[config.mk]
export PLATFORM = asap7
export DESIGN_NAME = memory_stage
export DESIGN_NICKNAME = d
export VERILOG_FILES = /design/src/rtl/function_codes.sv /design/src/rtl/opcodes.sv /design/src/rtl/load_store_align.sv /design/src/rtl/memory_stage.sv
export SDC_FILE = /design/constraint.sdc
export NUM_CORES = 1
export LEC_CHECK = 0
export ABC_CLOCK_PERIOD_IN_PS = 610
export BUFFER_PORTS_ARGS = -buffer_cell BUFx2_ASAP7_75t_R
export CORE_ASPECT_RATIO = 0.6
export CORE_UTILIZATION = 55
export CORNER = BC
export CTS_BUF_LIST = BUFx4_ASAP7_75t_R BUFx8_ASAP7_75t_R
export CTS_CLUSTER_DIAMETER = 10
export DETAILED_ROUTE_END_ITERATION = 8
export PLACE_DENSITY = 0.95
export SYNTH_ARGS = -nofsm -noshare
export SYNTH_HDL_FRONTEND = slang
export SYNTH_SLANG_ARGS = --single-unit
[constraint.sdc]
# times in ps, capacitances in fF
create_clock -name clk -period 610 [get_ports clk]
set_input_delay 61 -clock clk [delete_from_list [all_inputs] [get_ports clk]]
set_output_delay 61 -clock clk [all_outputs]
set_load 0.5 [all_outputs]
[src/rtl/function_codes.sv]
// RV32I func3 encodings for the memory instructions and the access-width type.
package function_codes;

   localparam logic [2:0] LB  = 3'b000;
   localparam logic [2:0] LH  = 3'b001;
   localparam logic [2:0] LW  = 3'b010;
   localparam logic [2:0] LBU = 3'b100;
   localparam logic [2:0] LHU = 3'b101;

   localparam logic [2:0] SB  = 3'b000;
   localparam logic [2:0] SH  = 3'b001;
   localparam logic [2:0] SW  = 3'b010;

   typedef enum logic [1:0] {
      MEM_BYTE = 2'b00,
      MEM_HALF = 2'b01,
      MEM_WORD = 2'b10,
      MEM_RSVD = 2'b11
   } mem_width_e;

   // The low two func3 bits carry the access width; bit 2 selects zero-extension.
   function automatic mem_width_e widthOf(input logic [2:0] f3);
      return mem_width_e'(f3[1:0]);
   endfunction

endpackage

[src/rtl/opcodes.sv]
// RV32I major opcodes shared by the pipeline stages.
package opcodes;

   localparam logic [6:0] LOAD     = 7'b0000011;
   localparam logic [6:0] STORE    = 7'b0100011;
   localparam logic [6:0] OP_IMM   = 7'b0010011;
   localparam logic [6:0] OP       = 7'b0110011;
   localparam logic [6:0] LUI      = 7'b0110111;
   localparam logic [6:0] AUIPC    = 7'b0010111;
   localparam logic [6:0] JAL      = 7'b1101111;
   localparam logic [6:0] JALR     = 7'b1100111;
   localparam logic [6:0] BRANCH   = 7'b1100011;
   localparam logic [6:0] MISC_MEM = 7'b0001111;
   localparam logic [6:0] SYSTEM   = 7'b1110011;

endpackage

[src/rtl/load_store_align.sv]
// Combinational byte-lane steering for stores, alignment/width fault detection,
// and load-data extraction with sign or zero extension.
module load_store_align
   import function_codes::*;
#(
   parameter int XLEN = 32
) (
   input  logic            isStore,
   input  logic [2:0]      func3,
   input  logic [1:0]      offset,
   input  logic [XLEN-1:0] storeData,
   input  logic [XLEN-1:0] rdata,
   output logic [3:0]      wstrb,
   output logic [XLEN-1:0] wdata,
   output logic            fault,
   output logic [XLEN-1:0] loadData
);

   mem_width_e      width;
   logic [XLEN-1:0] shifted;

   assign width = widthOf(func3);

   // Fault rules: width alignment, the reserved width, 11x on any access, and
   // any zero-extend variant on a store.
   always_comb begin
      fault = 1'b0;
      wstrb = 4'b0000;
      wdata = storeData;
      case (width)
         MEM_BYTE: fault = 1'b0;
         MEM_HALF: fault = offset[0];
         MEM_WORD: fault = |offset;
         MEM_RSVD: fault = 1'b1;
      endcase
      if (func3[2] && func3[1]) fault = 1'b1;
      if (isStore && func3[2]) fault = 1'b1;
      if (isStore && !fault) begin
         case (width)
            MEM_BYTE: begin
               wstrb = 4'b0001 << offset;
               wdata = {(XLEN/8){storeData[7:0]}};
            end
            MEM_HALF: begin
               wstrb = 4'b0011 << offset;
               wdata = {(XLEN/16){storeData[15:0]}};
            end
            MEM_WORD: begin
               wstrb = 4'b1111;
               wdata = storeData;
            end
            MEM_RSVD: begin
               wstrb = 4'b0000;
               wdata = storeData;
            end
         endcase
      end
   end

   always_comb begin
      shifted  = rdata >> {offset, 3'b000};
      loadData = shifted;
      case (func3)
         LB:      loadData = {{(XLEN-8){shifted[7]}}, shifted[7:0]};
         LBU:     loadData = {{(XLEN-8){1'b0}}, shifted[7:0]};
         LH:      loadData = {{(XLEN-16){shifted[15]}}, shifted[15:0]};
         LHU:     loadData = {{(XLEN-16){1'b0}}, shifted[15:0]};
         LW:      loadData = shifted;
         default: loadData = shifted;
      endcase
   end

endmodule

[src/rtl/memory_stage.sv]
// RV32I memory-access stage: word-aligned load/store over a valid/ready data
// port, with lane steering and load extension; other opcodes pass through.
module memory_stage
   import opcodes::*;
   import function_codes::*;
#(
   parameter int XLEN = 32,
   parameter int ILEN = 32
) (
   input  logic            clk,
   input  logic            rst,
   input  logic            in_valid,
   output logic            in_ready,
   input  logic [6:0]      opcode,
   input  logic [2:0]      func3,
   input  logic [XLEN-1:0] valE,
   input  logic [XLEN-1:0] valB,
   input  logic [ILEN-1:0] pc,
   output logic            dmem_req_valid,
   input  logic            dmem_req_ready,
   output logic [XLEN-1:0] dmem_addr,
   output logic            dmem_we,
   output logic [3:0]      dmem_wstrb,
   output logic [XLEN-1:0] dmem_wdata,
   input  logic            dmem_rsp_valid,
   input  logic [XLEN-1:0] dmem_rdata,
   output logic            out_valid,
   input  logic            out_ready,
   output logic [XLEN-1:0] valM,
   output logic [XLEN-1:0] valE_out,
   output logic [ILEN-1:0] pc_out,
   output logic            misaligned
);

   typedef enum logic [1:0] {
      IDLE,
      REQ,
      WAIT,
      DONE
   } mem_state_e;

   mem_state_e      state;
   mem_state_e      nextState;
   logic            isLoad;
   logic            isStore;
   logic            accept;
   logic            isLoadReg;
   logic [2:0]      func3Reg;
   logic [2:0]      alignFunc3;
   logic [1:0]      alignOffset;
   logic [3:0]      alignWstrb;
   logic [XLEN-1:0] alignWdata;
   logic [XLEN-1:0] alignLoadData;
   logic            alignFault;

   assign isLoad  = (opcode == LOAD);
   assign isStore = (opcode == STORE);
   assign accept  = in_valid && (state == IDLE);

   // While idle the aligner sees the incoming instruction; afterwards it sees
   // the latched func3/offset so load extraction lines up with the response.
   assign alignFunc3  = (state == IDLE) ? func3 : func3Reg;
   assign alignOffset = (state == IDLE) ? valE[1:0] : valE_out[1:0];

   load_store_align #(
      .XLEN(XLEN)
   ) u_align (
      .isStore   (isStore),
      .func3     (alignFunc3),
      .offset    (alignOffset),
      .storeData (valB),
      .rdata     (dmem_rdata),
      .wstrb     (alignWstrb),
      .wdata     (alignWdata),
      .fault     (alignFault),
      .loadData  (alignLoadData)
   );

   always_ff @(posedge clk) begin
      if (rst) begin
         state <= IDLE;
      end else begin
         state <= nextState;
      end
   end

   // Faulted or non-memory instructions skip the memory port and go straight to DONE.
   always_comb begin
      nextState      = state;
      in_ready       = 1'b0;
      dmem_req_valid = 1'b0;
      out_valid      = 1'b0;
      case (state)
         IDLE: begin
            in_ready = 1'b1;
            if (in_valid) begin
               nextState = ((isLoad || isStore) && !alignFault) ? REQ : DONE;
            end
         end
         REQ: begin
            dmem_req_valid = 1'b1;
            if (dmem_req_ready) nextState = WAIT;
         end
         WAIT: begin
            if (dmem_rsp_valid) nextState = DONE;
         end
         DONE: begin
            out_valid = 1'b1;
            if (out_ready) nextState = IDLE;
         end
      endcase
   end

   // valM defaults to valE at acceptance and is overwritten only by load data.
   always_ff @(posedge clk) begin
      if (rst) begin
         valM       <= '0;
         valE_out   <= '0;
         pc_out     <= '0;
         misaligned <= 1'b0;
         dmem_addr  <= '0;
         dmem_we    <= 1'b0;
         dmem_wstrb <= 4'b0000;
         dmem_wdata <= '0;
         func3Reg   <= 3'b000;
         isLoadReg  <= 1'b0;
      end else begin
         if (accept) begin
            valM       <= valE;
            valE_out   <= valE;
            pc_out     <= pc;
            misaligned <= isLoad && alignFault;
            dmem_addr  <= {valE[XLEN-1:2], 2'b00};
            dmem_we    <= isStore && !alignFault;
            dmem_wstrb <= alignWstrb;
            dmem_wdata <= alignWdata;
            func3Reg   <= func3;
            isLoadReg  <= isLoad;
         end
         if ((state == WAIT) && dmem_rsp_valid && isLoadReg) begin
            valM <= alignLoadData;
         end
      end
   end

endmodule

[asap7_excerpts/config.mk]
# Excerpt of asap7/config.mk
# The design's config.mk overrides what is set with ?=.
export DONT_USE_CELLS          = *x1p*_ASAP7* *xp*_ASAP7*
export DONT_USE_CELLS          += SDF* ICG*
export MIN_ROUTING_LAYER       ?= M2
export MIN_CLK_ROUTING_LAYER   ?= M4
export MAX_ROUTING_LAYER       ?= M7
[asap7_excerpts/tech.lef]
# Excerpt of asap7/lef/asap7_tech_1x_201209.lef
LAYER M1
  TYPE ROUTING ;
  DIRECTION VERTICAL ;
  PITCH 0.036 ;
  WIDTH 0.018 ;
END M1
LAYER M2
  TYPE ROUTING ;
  DIRECTION HORIZONTAL ;
  WIDTH 0.018 ;
  PITCH 0.045 0.036 ;
END M2
LAYER M3
  TYPE ROUTING ;
  DIRECTION VERTICAL ;
  PITCH 0.036 ;
  WIDTH 0.018 ;
END M3
LAYER M4
  TYPE ROUTING ;
  DIRECTION HORIZONTAL ;
  PITCH 0.048 ;
  WIDTH 0.024 ;
END M4
LAYER M5
  TYPE ROUTING ;
  DIRECTION VERTICAL ;
  PITCH 0.048 ;
  WIDTH 0.024 ;
END M5
LAYER M6
  TYPE ROUTING ;
  DIRECTION HORIZONTAL ;
  PITCH 0.064 ;
  WIDTH 0.032 ;
END M6
LAYER M7
  TYPE ROUTING ;
  DIRECTION VERTICAL ;
  PITCH 0.064 ;
  WIDTH 0.032 ;
  TYPE ROUTING ;
  DIRECTION VERTICAL ;
END M7
# Excerpt of asap7/lef/asap7sc7p5t_28_R_1x_220121a.lef
SITE asap7sc7p5t
  CLASS CORE ;
  SIZE 0.054 BY 0.270 ;
END asap7sc7p5t
[asap7_excerpts/setRC.tcl]
# Excerpt of asap7/setRC.tcl
# Resistance in kohm and capacitance in fF, per um of wire. Final timing uses extracted values instead.
set_layer_rc -layer M2 -resistance 4.62311E-02 -capacitance 1.84542E-01
set_layer_rc -layer M3 -resistance 3.63251E-02 -capacitance 1.53955E-01
set_layer_rc -layer M4 -resistance 2.03083E-02 -capacitance 1.89434E-01
set_layer_rc -layer M5 -resistance 1.93005E-02 -capacitance 1.71593E-01
set_layer_rc -layer M6 -resistance 1.18619E-02 -capacitance 1.76146E-01
set_layer_rc -layer M7 -resistance 1.25311E-02 -capacitance 1.47030E-01
set_wire_rc -signal -resistance 3.23151E-02 -capacitance 1.73323E-01
set_wire_rc -clock -resistance 5.13971E-02 -capacitance 1.44549E-01
[asap7_excerpts/cells.lib]
/* Excerpt of the cell library that the flow read, with its values unchanged. Cells: for some kinds
   of gate, the type with the most instances after synthesis of run 1. Some cells of the worst setup
   path after synthesis of run 1 are included. Some of that path's arcs have their delay table, in
   full. Where several tables fit an arc's edges, the slowest sets its delay; tables that set no
   delay on this path are left out. Further tables are examples, with their first few index points
   only. All files have the units and conditions of the first. Everything else is left out. */
/* asap7/lib/NLDM/asap7sc7p5t_AO_RVT_FF_nldm_211120.lib.gz */
library (asap7sc7p5t_AO_RVT_FF_nldm_211120) {
  delay_model : table_lookup;
  capacitive_load_unit (1,ff);
  leakage_power_unit : "1pW";
  time_unit : "1ps";
  voltage_unit : "1V";
  nom_temperature : 0;
  nom_voltage : 0.77;
  operating_conditions (PVT_0P77V_0C) {
    process : 1;
    temperature : 0;
    voltage : 0.77;
  }
  lu_table_template (delay_template_7x7_x1) {
    variable_1 : input_net_transition;
    variable_2 : total_output_net_capacitance;
  }
  cell (AO222x2_ASAP7_75t_R) {
    area : 0.17496;
    pin (Y) {
      direction : output;
      function : "(A1 * A2) + (B1 * B2) + (C1 * C2)";
      timing () {
        related_pin : "A2";
        timing_sense : positive_unate;
        timing_type : combinational;
        when : "(A1 * B1 * !B2 * C1 * !C2)";
        cell_fall (delay_template_7x7_x1) {
          index_1 ("5, 10, 20, 40, 80, 160, 320");
          index_2 ("1.44, 2.88, 5.76, 11.52, 23.04, 46.08, 92.16");
          values ( \
            "31.2587, 34.398, 39.3814, 47.5683, 61.936, 89.1588, 142.812", \
            "32.3345, 35.4821, 40.4612, 48.6222, 63.0253, 90.2472, 143.894", \
            "34.1767, 37.3149, 42.3133, 50.4894, 64.9101, 92.1353, 145.782", \
            "37.5202, 40.6737, 45.655, 53.8626, 68.2857, 95.4833, 149.125", \
            "42.9395, 46.1925, 51.3005, 59.6668, 74.1444, 101.41, 155.078", \
            "51.3846, 54.8313, 60.144, 68.7297, 83.29, 110.848, 164.537", \
            "65.3383, 69.0817, 74.8121, 83.7391, 98.7924, 126.361, 180.08" \
          );
        }
      }
    }
    pin (A1) {
      direction : input;
      capacitance : 0.612009;
    }
    pin (A2) {
      direction : input;
      capacitance : 0.577875;
    }
    pin (B1) {
      direction : input;
      capacitance : 0.608173;
    }
    pin (B2) {
      direction : input;
      capacitance : 0.561761;
    }
    pin (C1) {
      direction : input;
      capacitance : 0.652363;
    }
    pin (C2) {
      direction : input;
      capacitance : 0.609353;
    }
  }
}
/* asap7/lib/NLDM/asap7sc7p5t_INVBUF_RVT_FF_nldm_220122.lib.gz */
library (asap7sc7p5t_INVBUF_RVT_FF_nldm_211120) {
  lu_table_template (delay_template_7x7_x1) {
    variable_1 : input_net_transition;
    variable_2 : total_output_net_capacitance;
  }
  cell (BUFx2_ASAP7_75t_R) {
    area : 0.0729;
    leakage_power () {
      value : 86.9786;
    }
    pin (Y) {
      direction : output;
      function : "A";
    }
    pin (A) {
      direction : input;
      capacitance : 0.577042;
    }
  }
  cell (BUFx6f_ASAP7_75t_R) {
    area : 0.1458;
    pin (Y) {
      direction : output;
      function : "A";
      timing () {
        related_pin : "A";
        timing_sense : positive_unate;
        timing_type : combinational;
        cell_rise (delay_template_7x7_x1) {
          index_1 ("5, 10, 20, 40, 80, 160, 320");
          index_2 ("2.88, 5.76, 11.52, 23.04, 46.08, 92.16, 184.32");
          values ( \
            "11.1796, 12.8783, 15.8158, 21.211, 31.6714, 52.4367, 93.878", \
            "12.7552, 14.4453, 17.3573, 22.7503, 33.1754, 54.0266, 95.4381", \
            "15.2904, 17.0001, 19.9247, 25.3504, 35.7968, 56.5456, 97.9057", \
            "18.7636, 20.5212, 23.5191, 28.9429, 39.4394, 60.216, 101.649", \
            "23.2679, 25.1298, 28.2278, 33.6601, 44.03, 64.9119, 106.453", \
            "28.7549, 30.8306, 34.1025, 39.6278, 50.11, 70.8639, 112.367", \
            "34.8474, 37.2272, 40.9109, 46.8083, 57.3144, 77.7961, 119.399" \
          );
        }
      }
    }
    pin (A) {
      direction : input;
      capacitance : 1.33316;
    }
  }
  cell (INVx1_ASAP7_75t_R) {
    area : 0.04374;
    leakage_power () {
      value : 32.6162;
    }
    pin (Y) {
      direction : output;
      function : "!A";
    }
    pin (A) {
      direction : input;
      capacitance : 0.683716;
    }
  }
}
/* asap7/lib/NLDM/asap7sc7p5t_OA_RVT_FF_nldm_211120.lib.gz */
library (asap7sc7p5t_OA_RVT_FF_nldm_211120) {
  power_lut_template (power_template_7x7_x1) {
    variable_1 : input_transition_time;
    variable_2 : total_output_net_capacitance;
  }
  cell (OA211x2_ASAP7_75t_R) {
    area : 0.11664;
    leakage_power () {
      value : 109.87;
    }
    pin (Y) {
      direction : output;
      function : "(A1 * B * C) + (A2 * B * C)";
      internal_power () {
        related_pin : "C";
        when : "(!A1 * A2 * B)";
        rise_power (power_template_7x7_x1) {
          index_1 ("5, 10, 20");
          index_2 ("1.44, 2.88, 5.76");
          values ( \
            "0.241871, 0.248194, 0.257926", \
            "0.239628, 0.245737, 0.255553", \
            "0.236844, 0.242005, 0.245015" \
          );
        }
      }
    }
    pin (A1) {
      direction : input;
      capacitance : 0.541166;
    }
    pin (A2) {
      direction : input;
      capacitance : 0.570419;
    }
    pin (B) {
      direction : input;
      capacitance : 0.437017;
    }
    pin (C) {
      direction : input;
      capacitance : 0.447261;
    }
  }
}
/* asap7/lib/NLDM/asap7sc7p5t_SEQ_RVT_FF_nldm_220123.lib */
library (asap7sc7p5t_SEQ_RVT_FF_nldm_220123) {
  lu_table_template (delay_template_7x7) {
    variable_1 : input_net_transition;
    variable_2 : total_output_net_capacitance;
  }
  power_lut_template (passive_power_template_7x1) {
    variable_1 : input_transition_time;
  }
  cell (DFFHQNx1_ASAP7_75t_R) {
    area : 0.2916;
    leakage_power () {
      value : 150.698;
    }
    pin (QN) {
      direction : output;
      function : "IQN";
      timing () {
        related_pin : "CLK";
        timing_sense : non_unate;
        timing_type : rising_edge;
        cell_fall (delay_template_7x7) {
          index_1 ("5, 10, 20, 40, 80, 160, 320");
          index_2 ("0.72, 1.44, 2.88, 5.76, 11.52, 23.04, 46.08");
          values ( \
            "32.221, 35.789, 41.5655, 50.4255, 65.2031, 92.4605, 145.878", \
            "33.746, 37.3171, 43.095, 51.954, 66.7169, 93.9906, 147.409", \
            "36.461, 40.0331, 45.8049, 54.6668, 69.46, 96.7046, 150.123", \
            "40.3932, 43.9543, 49.7248, 58.5865, 73.3693, 100.627, 154.045", \
            "45.564, 49.1282, 54.8955, 63.7651, 78.5317, 105.809, 159.231", \
            "52.3004, 55.8437, 61.6145, 70.4879, 85.2735, 112.537, 165.966", \
            "60.604, 64.1543, 69.9242, 78.7897, 93.5819, 120.861, 174.31" \
          );
        }
      }
    }
    pin (CLK) {
      direction : input;
      capacitance : 0.52201;
      internal_power () {
        when : "(!D * !QN)";
        fall_power (passive_power_template_7x1) {
          index_1 ("5, 10, 20");
          values ( \
            "0.729938, 0.724046, 0.718802" \
          );
        }
      }
    }
    pin (D) {
      direction : input;
      capacitance : 0.62135;
    }
    ff (IQN,IQNN) {
      clocked_on : "CLK";
      next_state : "!D";
    }
  }
}
== Cells and area after synthesis of run 1, for the excerpt's cell types ==
{| class="wikitable"
|+ Instances and area
! cell type !! count !! area (µm²)
|-
| INVx1 || 145 || 6.342
|-
| DFFHQNx1 || 140 || 40.824
|-
| OA211x2 || 103 || 12.014
|-
| BUFx2 || 88 || 6.415
|-
| BUFx6f || 5 || 0.729
|-
| AO222x2 || 1 || 0.175
|-
| types not in the excerpt (32) || 419 || 42.078
|-
| all cells || 901 || 108.577
|}

== Worst setup path after synthesis of run 1, arc by arc ==
OpenSTA, ideal clock, no wires.

* Path type: register to register
* Clock arrival at the launching flip-flop: 0.0 ps

{| class="wikitable"
|+ Arcs
! cell type !! arc !! edge in and out !! input slew (ps) !! output load (fF) !! arc delay (ps)
|-
| DFFHQNx1 || CLK to QN || rise to fall || 0.0 || 1.33 || 33.7
|-
| BUFx6f || A to Y || fall to fall || 16.7 || 9.17 || 18.7
|-
| NAND2x2 || A to Y || fall to rise || 11.4 || 11.94 || 24.1
|-
| BUFx6f || A to Y || rise to rise || 41.1 || 8.83 || 22.2
|-
| NAND2x1 || B to Y || rise to fall || 13.1 || 1.66 || 9.1
|-
| AO222x2 || A2 to Y || fall to fall || 12.4 || 2.80 || 35.8
|-
| AO31x2 || A3 to Y || fall to fall || 15.0 || 5.69 || 23.2
|-
| NAND2x2 || B to Y || fall to rise || 17.0 || 3.84 || 13.5
|-
| BUFx3 || A to Y || rise to rise || 19.4 || 4.42 || 18.9
|-
| OA211x2 || B to Y || rise to rise || 12.3 || 0.62 || 19.9
|}

* Arrival: 219.1 ps
* Data required time: 594.8 ps
* Path slack: 375.7 ps

==> summary.md, run 1 <==
| Metric | Value |
|---|---|
| Result of the run | finished, violations left |
| Violated checks | slew limit |
| Most common cell after layout, fill and taps aside | BUFx2 |
| Chain of cells forming the critical path | NAND2x2 -> INVx5 -> NAND2x2 -> BUFx6f -> AO221x1 -> AND2x2 -> AO32x1 |
| Num rows | 40 |
| Worst voltage drop across the vdd grid | 0.00353 V |
| Via density per instance | 7.80 |
| Inst Count DP | 1193 |
| Estimated wirelength of the detail-placed design | 2170 µm |
| Average routed wire per standard cell | 2.40 µm |
| Per-instance average area after synthesis | 0.121 µm² |
| TritonCTS clock tree | built |
| Worst path most repeated cell | NAND2x2 |
| Tightest Pin Transition | 443 ps |
| Part of the power in registers | 33.4% |
| Count of cells resized by post-cts repair | 0 |
| Type of destination of the critical path | flop |
| Total count of hold-check failures in the final report | 0 |
| Power dissipated by switching net loads | 0.000523 W |
| Number of buffers added by the clock tree synthesis step | 17 |
| IO Pins | 313 |
| M4 routed wirelength | 595 µm |
| Number of cells produced by synthesis | 901 |
| Worst slew margin | -38.5% |
| Finish-stage setup viols | 0 |
| Overall die area | 259 µm² |
| Final count of pins violating max slew | 68 |
| Synthesis warning total | 1 |
| Horizontal extent of the die | 20.1 µm |
| Pwr per Cell Area | 11800 nW/µm² |
| Placed cell areas | 126 µm² |
| Clock Latency Late Sink | 58 ps |
| Combinational share of power | 47.2% |
| Portion of total power attributed to the clock network | 19.4% |
| Fraction of power spent switching nets | 34.1% |
| Sinks on Clock Net | 140 |
| CTS H-tree lvls | 4 |
| Total of hold buffers inserted after clock tree synthesis | 0 |
| Via count of the first global-routing pass | 8628 |
| Total internal power | 0.00101 W |
| Count of unique library cells instantiated by Yosys | 38 |
| Maximum fanout along the worst path | 119 |
| Sequential-to-total area share from yosys stat | 37.6% |
| Post-Layout Cell Count | 1225 |
| Total setup buffers inserted after CTS | 0 |
| Hold wc startpoint | valB[26] |
| Required time of the critical path | 658 ps |
| Clock tree skew after final layout | 3.55 ps |
| M2 wire length | 1050 µm |
| Number of port buffers | 310 |
| Arr. time, crit path | 463 ps |
| Core box area | 195 µm² |
| Total M3 wirelength after detailed routing | 1130 µm |
| Number of violations of the max-capacitance limit | 0 |
| Critical-path top delay cell | DFFHQNx1 |
| Via count | 9549 |
| Count of state elements after synthesis | 140 |
| Peak clock frequency supported by timing | 2.41 GHz |
| WL final | 2930 µm |
| Buffer cell driving the clock tree root | BUFx4 |
| Top Layer Used | M7 |
| Min-delay worst type | input pin to flop |
| Area of all placed cells without fillers | 131 µm² |
| DR iter-0 viols | 366 |
| Buf+Inv Stages, Crit Path | 2 |
| Max Root-Sink Buffers | 2 |
| Overflow left after global routing | 0 |
| CP Launch Type | flop |
| Post-route worst hold slack | 14.6 ps |
| Critical register-to-register path startpoint | state[1] |
| Final critical-path share of the clock period | 68.1% |
| Time the worst path needs with I/O delays and setup | 416 ps |
| Largest net degree at the start of global routing | 120 |
| GP Congestion | 0.609 |
| Wire length of the first global-routing pass | 4440 µm |
| Detailed Routing Iterations Pass 1 | 4 |
| DRC Markers | 0 |
| P_leak | 83.8 nW |
| Maximum cell stage delay along the critical path | 64 ps |
| Commonest cells after routing, fill and taps aside | 310 x BUFx2, 144 x INVx1, 140 x DFFHQNx1 |
| Post-synth design cell area | 109 µm² |
| Count of nets left with antenna violations after detail routing | 0 |
| Initial standard-cell utilization of the core | 55.6% |
| Category of cells accounting for the largest share of critical-path delay | simple AND/OR/NAND/NOR gates |
| Post-Route Setup TNS | 0 ps |
| Die extent in y | 12.9 µm |
| Unrepaired setup endpoints after global routing | no |
| Post-layout net count | 1276 |
| Number of diodes added for antenna fixing | 0 |
| WS Path Type | flop to flop |
| CP startpoint | state[1] |
| Share of layout cells above drive strength 1 | 52.1% |
| Clock transition at path regs | 17 ps |
| GRT Util Overall | 13.2% |
| Area growth from synthesis to layout | 20.3% |
==> registers in the layout, indices dropped and copies added (netlist names) <==
register / count
misaligned: 1
valM: 32
valE_out: 32
dmem_we: 1
pc_out: 32
func3Reg: 3
dmem_wstrb: 4
isLoadReg: 1
state: 2
dmem_wdata: 32
==> cells by family (layout without fill, tap and decap cells) <==
kind of cell / count (synthesis) / after routing / synth area share [%]
AOI/OAI and AO/OA: 289 / 289 / 30.6
buffers and inverters: 248 / 491 / 13.3
and+or+nand+nor: 223 / 223 / 18.5
DFF: 140 / 140 / 37.6
other: 1 / 2 / 0.0403
==> area by class of cell <==
class	instances	area, µm²
tie cells	2	0.0875
well taps	80	2.33
multi-input cells	512	53.4
fillers	1007	64.8
clock buffers	19	3.18
inverters	146	6.46
repair buffers	313	23.0
flip-flops and latches	140	40.8
clock inverters	13	1.33
==> path summary, 6_finish.rpt <==
check | to | slack (ps) | cells after the start
max reg2reg | dmem_wdata[9] | 194 | 7
min reg2reg | valE_out[31] | 41 | 1
max | dmem_wdata[9] | 194 | 7
min | dmem_wdata[26] | 15 | 2
==> per-layer routing <==
layer	track usage [%]	vias to the layer above
M4	7.56	177
M3	21.3	1001
M7	0.112	-
M1	-	3543
M2	32.1	4824
M5	4.77	2
M6	0.0236	2
==> cell usage after synthesis (all sizes together) <==
library cell  instances  area share (%)
AO21                 67             5.4
AO22                  2            0.24
OAI21                 4            0.43
OR2                  69             5.6
AND2                 29             2.4
AO32                 41             4.4
AO222                 1            0.16
NOR2                 20             1.6
AOI211                9             1.5
DFFHQN              140              38
OR3                  18             1.5
AO221                17             2.3
OA31                  1            0.20
INV                 146             5.9
AND4                  1           0.094
NAND2                34             3.0
AOI221                3            0.56
OR5                   1            0.11
AND3                 45             3.6
OA22                  1            0.13
TIELO                 1           0.040
BUF                 102             7.3
AO31                  3            0.64
OR4                   6            0.56
AOI22                 1            0.13
AO33                  1            0.13
OAI22                 1            0.13
OA21                 34             3.2
OA211               103              11
==> power groups by stage <==
stage | clock [W] | sequential (W) | combinational (W)
after floorplan | 0 | 0.000516 | 0.000571
after global placement | 0 | 0.000523 | 0.000697
after detailed placement | 0 | 0.000524 | 0.000705
after CTS | 0.000298 | 0.000513 | 0.000709
after global routing | 0.000309 | 0.000516 | 0.000748
final | 0.000297 | 0.000513 | 0.000725
==> metrics by stage <==
| stage | setup WS (ps) | total power (W) | util [%] |
|---|---|---|---|
| after floorplan | 376 | 0.00109 | - |
| after global placement | 243 | 0.00122 | 64.5 |
| after detailed placement | 232 | 0.00123 | 64.5 |
| after CTS | 234 | 0.00152 | 66.8 |
| after global routing | 210 | 0.00157 | 66.8 |
| final | 194 | 0.00153 | 66.8 |
No activity file was read; power rests on OpenSTA's default activity.
==> run 2: changes to the inputs <==
--- a/config.mk
+++ b/config.mk
@@ -5,15 +5,16 @@
 export SDC_FILE = /design/constraint.sdc
 export NUM_CORES = 1
 export LEC_CHECK = 0
-export ABC_CLOCK_PERIOD_IN_PS = 610
+export ABC_AREA = 1
+export ABC_CLOCK_PERIOD_IN_PS = 340
 export BUFFER_PORTS_ARGS = -buffer_cell BUFx2_ASAP7_75t_R
 export CORE_ASPECT_RATIO = 0.6
-export CORE_UTILIZATION = 55
+export CORE_UTILIZATION = 48
 export CORNER = BC
 export CTS_BUF_LIST = BUFx4_ASAP7_75t_R BUFx8_ASAP7_75t_R
 export CTS_CLUSTER_DIAMETER = 10
 export DETAILED_ROUTE_END_ITERATION = 8
-export PLACE_DENSITY = 0.95
+export PLACE_DENSITY = 0.92
 export SYNTH_ARGS = -nofsm -noshare
 export SYNTH_HDL_FRONTEND = slang
 export SYNTH_SLANG_ARGS = --single-unit
==> constraint.sdc (replaced) <==
# times in ps, capacitances in fF
create_clock -name clk -period 340 [get_ports clk]
set_input_delay 34 -clock clk [delete_from_list [all_inputs] [get_ports clk]]
set_output_delay 34 -clock clk [all_outputs]
set_load 0.5 [all_outputs]
==> run 2 against run 1 <==
- count of clock-buffer cells in the layout unchanged
- area after synthesis up 6.1%
- critical endpoint is now dmem_wdata[22]
- register-to-register slack worse by 170 ps
- clock skew up 0.87 ps
- utilization down 4.2 points
- global-route usage down 0.34 points
- cell area up 14%
- non-clock buffer count up 141
- maximum frequency up 33%
- the run still ends with slew limit unresolved
- largest power group unchanged
- sequential power up 75%
- cell count up 21%
==> summary.md, run 2 <==
| Metric | Value |
|---|---|
| Result of the run | finished, violations left |
| Violated checks | slew limit |
| Total count of hold-check failures in the final report | 0 (unchanged) |
| Most repeated cell in the gate-level netlist after synthesis | INVx1 |
| Count of state elements after synthesis | 140 (unchanged) |
| Top cells by area, synth | DFFHQNx1 35%, AOI21x1 12%, NAND2x1 9.7%, OA21x2 9.7%, INVx1 6.9% |
| Worst slew margin | -34.6% (+3.9 points) |
| Share of layout cells above drive strength 1 | 45.4% (-6.8 points) |
| Min-delay worst type | input pin to flop |
| Clock Latency Late Sink | 60 ps (+2 ps) |
| Area fraction in compound gates after synthesis | 32.5% (+1.9 points) |
| Overflow left after global routing | 0 (unchanged) |
| Most common cell after layout, fill and taps aside | BUFx2 |
| Wire length of the first global-routing pass | 4980 µm (+12%) |
| Maximum fanout along the worst path | 28 (-76%) |
| WS Path Type | flop to flop |
| Overall die area | 308 µm² (+19%) |
| Sinks on Clock Net | 140 (unchanged) |
| Tightest Pin Transition | 431 ps (-12.5 ps) |
| TritonCTS clock tree | built |
| Area growth from synthesis to layout | 28.8% |
| Peak clock frequency supported by timing | 3.21 GHz (+33%) |
| Arr. time, crit path | 362 ps (-101 ps) |
| Commonest cells after routing, fill and taps aside | 441 x BUFx2, 182 x INVx1, 140 x DFFHQNx1 |
| Number of diodes added for antenna fixing | 0 (unchanged) |
| Adder-Cell Fraction of Synth Area | 0% (unchanged) |
| Number of buffers added by the clock tree synthesis step | 17 (unchanged) |
| Parity-gate share of the synthesized area counting xor and xnor cells | 0.139% (+0.14 points) |
| Sequential-to-total area share from yosys stat | 35.4% (-2.2 points) |
| Share of the synthesized area in the top cell type | 35.4% (-2.2 points) |
| Via density per instance | 6.95 (-11%) |
| Async SR Flop Fraction | 0% (unchanged) |
| Average routed wire per standard cell | 2.25 µm (-6.1%) |
| Post-route worst hold slack | 2.74 ps (-11.9 ps) |
| Per-instance average area after synthesis | 0.115 µm² (-4.2%) |
| Maximum cell stage delay along the critical path | 48 ps (-16 ps) |
| Total setup buffers inserted after CTS | 0 (unchanged) |
| Unrepaired setup endpoints after global routing | no |
| Core box area | 237 µm² (+21%) |
| Chain of cells forming the critical path | BUFx3 -> AOI21x1 -> NOR2x2 -> NAND3x1 -> AOI21x1 -> NAND3x1 -> BUFx3 -> AOI21x1 -> NAND2x1 -> AOI21x1 |
| Total M3 wirelength after detailed routing | 1390 µm (+23%) |
| Largest net degree at the start of global routing | 112 (-6.7%) |
| IO Pins | 313 (unchanged) |
| Count of nets left with antenna violations after detail routing | 0 (unchanged) |
| CP startpoint | state[1] |
| Finish-stage setup viols | 0 (unchanged) |
| Initial standard-cell utilization of the core | 48.7% (-6.9 points) |
| Critical register-to-register path startpoint | state[1] |
| Worst voltage drop across the vdd grid | 0.00837 V (+140%) |
| Time the worst path needs with I/O delays and setup | 312 ps (-104 ps) |
| Synthesis warning total | 1 (unchanged) |
| Hold wc startpoint | valE[20] |
| Estimated wirelength of the detail-placed design | 2360 µm (+8.9%) |
| Horizontal extent of the die | 22 µm (+9.2%) |
| Number of port buffers | 310 (unchanged) |
| Detailed Routing Iterations Pass 1 | 4 (unchanged) |
| Number of cells produced by synthesis | 998 (+11%) |
| Required time of the critical path | 391 ps (-267 ps) |
| CP Launch Type | flop |
| GRT Util Overall | 12.9% (-0.34 points) |
| Core Util, Final | 62.7% (-4.2 points) |
| Main combinational cell family by area after synthesis | compound AO/OA/AOI/OAI gates |
| Type of destination of the critical path | flop |
| M4 routed wirelength | 602 µm (+1.2%) |
| Buffer cell driving the clock tree root | BUFx4 |
| Worst path most repeated cell | AOI21x1 |
| Via count | 10300 (+7.4%) |
| Overall Power | 0.00275 W (+79%) |
| M2 wire length | 1170 µm (+11%) |
| Simple-Gate Fraction of Synth Area | 18.4% (-0.14 points) |
| WL final | 3320 µm (+13%) |
| DRC Markers | 0 (unchanged) |
| Final count of pins violating max slew | 49 (-28%) |
| Critical-path top delay cell | NOR2x2 |
| Primary flip-flop cell chosen by synthesis mapping | DFFHQNx1 |
| Max Root-Sink Buffers | 2 (unchanged) |
| Num rows | 44 (+10%) |
| Post-Route Setup TNS | 0 ps (unchanged) |
| Final critical-path share of the clock period | 91.7% (+24 points) |
| Number of violations of the max-capacitance limit | 0 (unchanged) |
| Pwr per Cell Area | 18600 nW/µm² (+58%) |
| Post-synth design cell area | 115 µm² (+6.1%) |
| Die extent in y | 14 µm (+8.7%) |
| Clock transition at path regs | 16 ps (-2 ps) |
| DR iter-0 viols | 177 (-52%) |
| Biggest area consumer among synthesized cells | DFFHQNx1 |
| P_leak | 89.5 nW (+6.8%) |
| Clock tree skew after final layout | 4.42 ps (+0.866 ps) |
| GP Congestion | 0.569 (-6.5%) |
| CTS H-tree lvls | 4 (unchanged) |
| Post-layout net count | 1520 (+19%) |
| Count of unique library cells instantiated by Yosys | 28 (-26%) |
| Commonest cells in the netlist | 183 x INVx1, 140 x DFFHQNx1, 128 x NAND2x1, 114 x AOI21x1, 109 x OA21x2 |
| Via count of the first global-routing pass | 9481 (+9.9%) |
==> run 2: worst paths after layout <==
kind | end | slack (ps) | cells after the start
worst max-delay path | dmem_wdata[22] | 28 | 10
worst max register to register | dmem_wdata[22] | 28 | 10
worst min-delay path | valM[20] | 3 | 4
worst min register to register | dmem_wdata[11] | 46 | 2
==> run 2: layout make-up <==
type	count	area, µm²
Fill cell	1139	88.4
Multi-Input combinational cell	576	58.8
Sequential cell	140	40.8
Timing Repair Buffer	454	33.5
Inverter	185	8.16
Clock buffer	19	3.25
Tap cell	88	2.57
Clock inverter	13	1.12
Tie cell	2	0.0875
==> run 2: per-layer routing <==
layer | vias to the layer above | track usage (%) | part of all wire, %
M4 | 191 | 7.51 | 18
M1 | 3893 | - | -
M7 | - | 0 | 0
M3 | 947 | 22.5 | 42
M6 | 0 | 0 | 0
M2 | 5224 | 29.4 | 35
M5 | 4 | 4.09 | 4.7
==> run 2: report_power, final <==
part	internal (W)	switching, W	leakage (nW)
clock	0.000270	0.000269	3.65
sequential	0.000842	0.0000567	22.8
combinational	0.000576	0.000740	63.1
total	0.00169	0.00107	89.5
==> run 2: timing repair <==
action | in CTS | in global routing
hold buffers | 117 | 14
resized for setup | 0 | 0
hold endpoints to repair | 85 | 14
==> run 2: critical path, delay by kind of cell, from the launching register on <==
family                 cells  cell delay, ps
flip-flops                 1              44
AND/OR/NAND/NOR            4             107
AO/OA/AOI/OAI              4              65
buffers and inverters      2              67
==> run 2: cell families after synthesis <==
logic type,count (synthesis)
other cells,1
compound gates,351
simple gates,224
xor+xnor,1
flops,140
buf+inv,281
==> run 2: through the flow <==
| stage | setup slack, ps | area [µm²] | std cells |
|---|---|---|---|
| after floorplan | 92.3 | 115 | 999 |
| after global placement | 46.1 | 134 | 1314 |
| after detailed placement | 37.0 | 134 | 1314 |
| after CTS | 37.0 | 147 | 1463 |
| after global routing | 22.1 | 148 | 1477 |
| final | 28.1 | 148 | 1477 |
==> run 3: changes to the inputs <==
--- a/config.mk
+++ b/config.mk
@@ -9,12 +9,13 @@
 export ABC_CLOCK_PERIOD_IN_PS = 340
 export BUFFER_PORTS_ARGS = -buffer_cell BUFx2_ASAP7_75t_R
 export CORE_ASPECT_RATIO = 0.6
-export CORE_UTILIZATION = 48
+export CORE_UTILIZATION = 35
 export CORNER = BC
 export CTS_BUF_LIST = BUFx4_ASAP7_75t_R BUFx8_ASAP7_75t_R
 export CTS_CLUSTER_DIAMETER = 10
 export DETAILED_ROUTE_END_ITERATION = 8
-export PLACE_DENSITY = 0.92
+export MAX_ROUTING_LAYER = M5
+export PLACE_DENSITY = 0.64
 export SYNTH_ARGS = -nofsm -noshare
 export SYNTH_HDL_FRONTEND = slang
 export SYNTH_SLANG_ARGS = --single-unit
==> run 3 against run 2 <==
- the run still ends with slew limit unresolved
- sequential cell count is the same
- combinational power is essentially flat
- sequential share of layout area grew 0.92 points
- setup slack lost 15 ps
- cell area shrank 3.2%
- count of clock-buffer cells in the layout grew 4
- via count shrank 7.4%
- die area grew 32%
- clock power grew 6.1%
- utilization shrank 18 points
- critical path type unchanged
==> summary.md, run 3 (synthesized netlist as in run 2, its figures left out) <==
| Metric | Value |
|---|---|
| Commonest cells after routing, fill and taps aside | 360 x BUFx2, 181 x INVx1, 140 x DFFHQNx1 |
| Clock tree skew after final layout | 2.86 ps (-1.56 ps) |
| TritonCTS clock tree | built |
| Clock transition at path regs | 13 ps (-3 ps) |
| Core box area | 322 µm² (+36%) |
| Die extent in y | 16.1 µm (+15%) |
| Post-layout net count | 1442 (-5.1%) |
| Overall die area | 408 µm² (+32%) |
| DR iter-0 viols | 192 (+8.5%) |
| Required time of the critical path | 374 ps (-17 ps) |
| Chain of cells forming the critical path | BUFx3 -> AOI21x1 -> NOR2x2 -> INVx3 -> AO21x1 -> NOR2x1 -> OAI21x1 -> NAND2x2 -> OAI21x1 -> AOI21x1 |
| Num rows | 51 (+16%) |
| Finish-stage setup viols | 0 (unchanged) |
| WS Path Type | flop to flop |
| Worst slew margin | -37.7% (-3.1 points) |
| Overall Power | 0.00277 W (+0.72%) |
| Number of buffers added by the clock tree synthesis step | 17 (unchanged) |
| Most common cell after layout, fill and taps aside | BUFx2 |
| Total count of hold-check failures in the final report | 0 (unchanged) |
| WL final | 3300 µm (-0.78%) |
| Estimated wirelength of the detail-placed design | 2470 µm (+4.9%) |
| Horizontal extent of the die | 25.4 µm (+16%) |
| Arr. time, crit path | 361 ps (-2 ps) |
| Via density per instance | 6.72 (-3.2%) |
| Number of port buffers | 310 (unchanged) |
| Post-Layout Cell Count | 1412 (-4.4%) |
| Via count of the first global-routing pass | 8921 (-5.9%) |
| Critical-path top delay cell | DFFHQNx1 |
| Maximum cell stage delay along the critical path | 58 ps (+10 ps) |
| Clock Latency Late Sink | 48 ps (-12 ps) |
| Average routed wire per standard cell | 2.33 µm (+3.8%) |
| P_leak | 86.9 nW (-2.9%) |
| Count of nets left with antenna violations after detail routing | 0 (unchanged) |
| Number of violations of the max-capacitance limit | 0 (unchanged) |
| Max Root-Sink Buffers | 2 (unchanged) |
| Post-Route Setup TNS | 0 ps (unchanged) |
| Result of the run | finished, violations left |
| Pwr per Cell Area | 19300 nW/µm² (+4.1%) |
| CP Launch Type | flop |
| Worst voltage drop across the vdd grid | 0.00710 V (-15%) |
| Overflow left after global routing | 0 (unchanged) |
| Type of destination of the critical path | flop |
| FILL cells | 1672 (+47%) |
| Final count of pins violating max slew | 60 (+22%) |
| Unrepaired setup endpoints after global routing | no |
| Core Util, Final | 44.6% (-18 points) |
| GP Congestion | 0.643 (+13%) |
| Share of layout cells above drive strength 1 | 42.1% (-3.3 points) |
| Initial standard-cell utilization of the core | 35.8% (-13 points) |
| Via count | 9495 (-7.4%) |
| Wire length of the first global-routing pass | 4920 µm (-1.2%) |
| CTS H-tree lvls | 4 (unchanged) |
| Tightest Pin Transition | 441 ps (+10.1 ps) |
| Time the worst path needs with I/O delays and setup | 327 ps (+15.3 ps) |
| DRC Markers | 0 (unchanged) |
| GRT Util Overall | 12.6% (-0.33 points) |
| Final critical-path share of the clock period | 96.2% (+4.5 points) |
| Largest net degree at the start of global routing | 103 (-8.0%) |
| Detailed Routing Iterations Pass 1 | 4 (unchanged) |
| Inst Count DP | 1330 (+1.2%) |
| Sinks on Clock Net | 140 (unchanged) |
| Area growth from synthesis to layout | 24.6% |
| Buffer cell driving the clock tree root | BUFx8 |
| Min-delay worst type | input pin to flop |
| Violated checks | slew limit |
| Peak clock frequency supported by timing | 3.06 GHz (-4.7%) |
| Maximum fanout along the worst path | 25 (-11%) |
| Number of diodes added for antenna fixing | 0 (unchanged) |
| IO Pins | 313 (unchanged) |
run 3: changes by cell type in the layout (fill, tap and decap cells not counted):
cell | before | now
BUFx2 | 441 | 360
BUFx8 | 18 | 22
INVx4 | 1 | 4
BUFx6f | 4 | 6
INVx2 | 3 | 1
INVx3 | 7 | 5
INVx6 | 3 | 1
INVx1 | 182 | 181
INVx5 | 2 | 1
NOR2x1 | 34 | 35
run 3: what timing repair did:
action / in CTS / in global routing
hold buffers: 49 / 1
gates resized for setup: 0 / 1
setup buffers: 0 / 0
endpoints found under the setup margin: 0 / 16
hold endpoints to repair: 51 / 1
run 3: final cells by class:
type / count / area (µm²) / area share [%]
clock buffers: 23 / 3.95 / 2.75
clock inverters: 8 / 0.714 / 0.498
well taps: 102 / 2.97 / 2.07
tie cells: 2 / 0.0875 / 0.0609
inverters: 185 / 8.19 / 5.71
multi-input cells: 577 / 58.9 / 41.0
repair buffers: 375 / 27.9 / 19.4
flip-flops and latches: 140 / 40.8 / 28.4
run 3: metrics by stage:
stage | hold WS [ps] | cell area (µm²) | setup slack (ps)
6_report | 2.83 | 144 | 12.8
3_5_place_dp | 45.6 | 135 | 6.20
4_1_cts | 0.00320 | 143 | 3.76
2_1_floorplan | 39.0 | 115 | 92.3
5_1_grt | 0.524 | 144 | 5.60
3_3_place_gp | 45.4 | 135 | 11.6
run 3: worst paths after layout:
path | from | end | slack [ps] | cells after the start
setup / recovery | state[1] | valM[10] | 13 | 10
hold / removal | valB[1] | dmem_wdata[1] | 3 | 2
setup reg to reg | state[1] | valM[10] | 13 | 10
hold reg to reg | dmem_wdata[14] | dmem_wdata[14] | 46 | 2
run 3: where the power goes:
group	total, W	switching, W	leakage [nW]	internal, W
Combinational	0.00130	0.000731	60.2	0.000571
Clock	0.000572	0.000260	3.96	0.000312
Sequential	0.000899	0.0000567	22.8	0.000842
Total	0.00277	0.00105	86.9	0.00172
run 3: worst max-delay path, delay by kind of cell (launching register included):
| family | cells | cell delay [ps] |
|---|---|---|
| AO/OA/AOI/OAI | 5 | 96 |
| buffers and inverters | 2 | 54 |
| flip-flops | 1 | 58 |
| AND/OR/NAND/NOR | 3 | 83 |
run 3: routing by layer:
metal  up-vias  part of all wire [%]  wire length [µm]  track usage (%)
M2        4918                    45              1480             25.3
M6           0                     0                 0                -
M5           0                   5.8               192             3.90
M1        3737                     -                 -                -
M3         656                    37              1230             14.7
M7           -                     0                 0                -
M4         184                    12               393             4.27
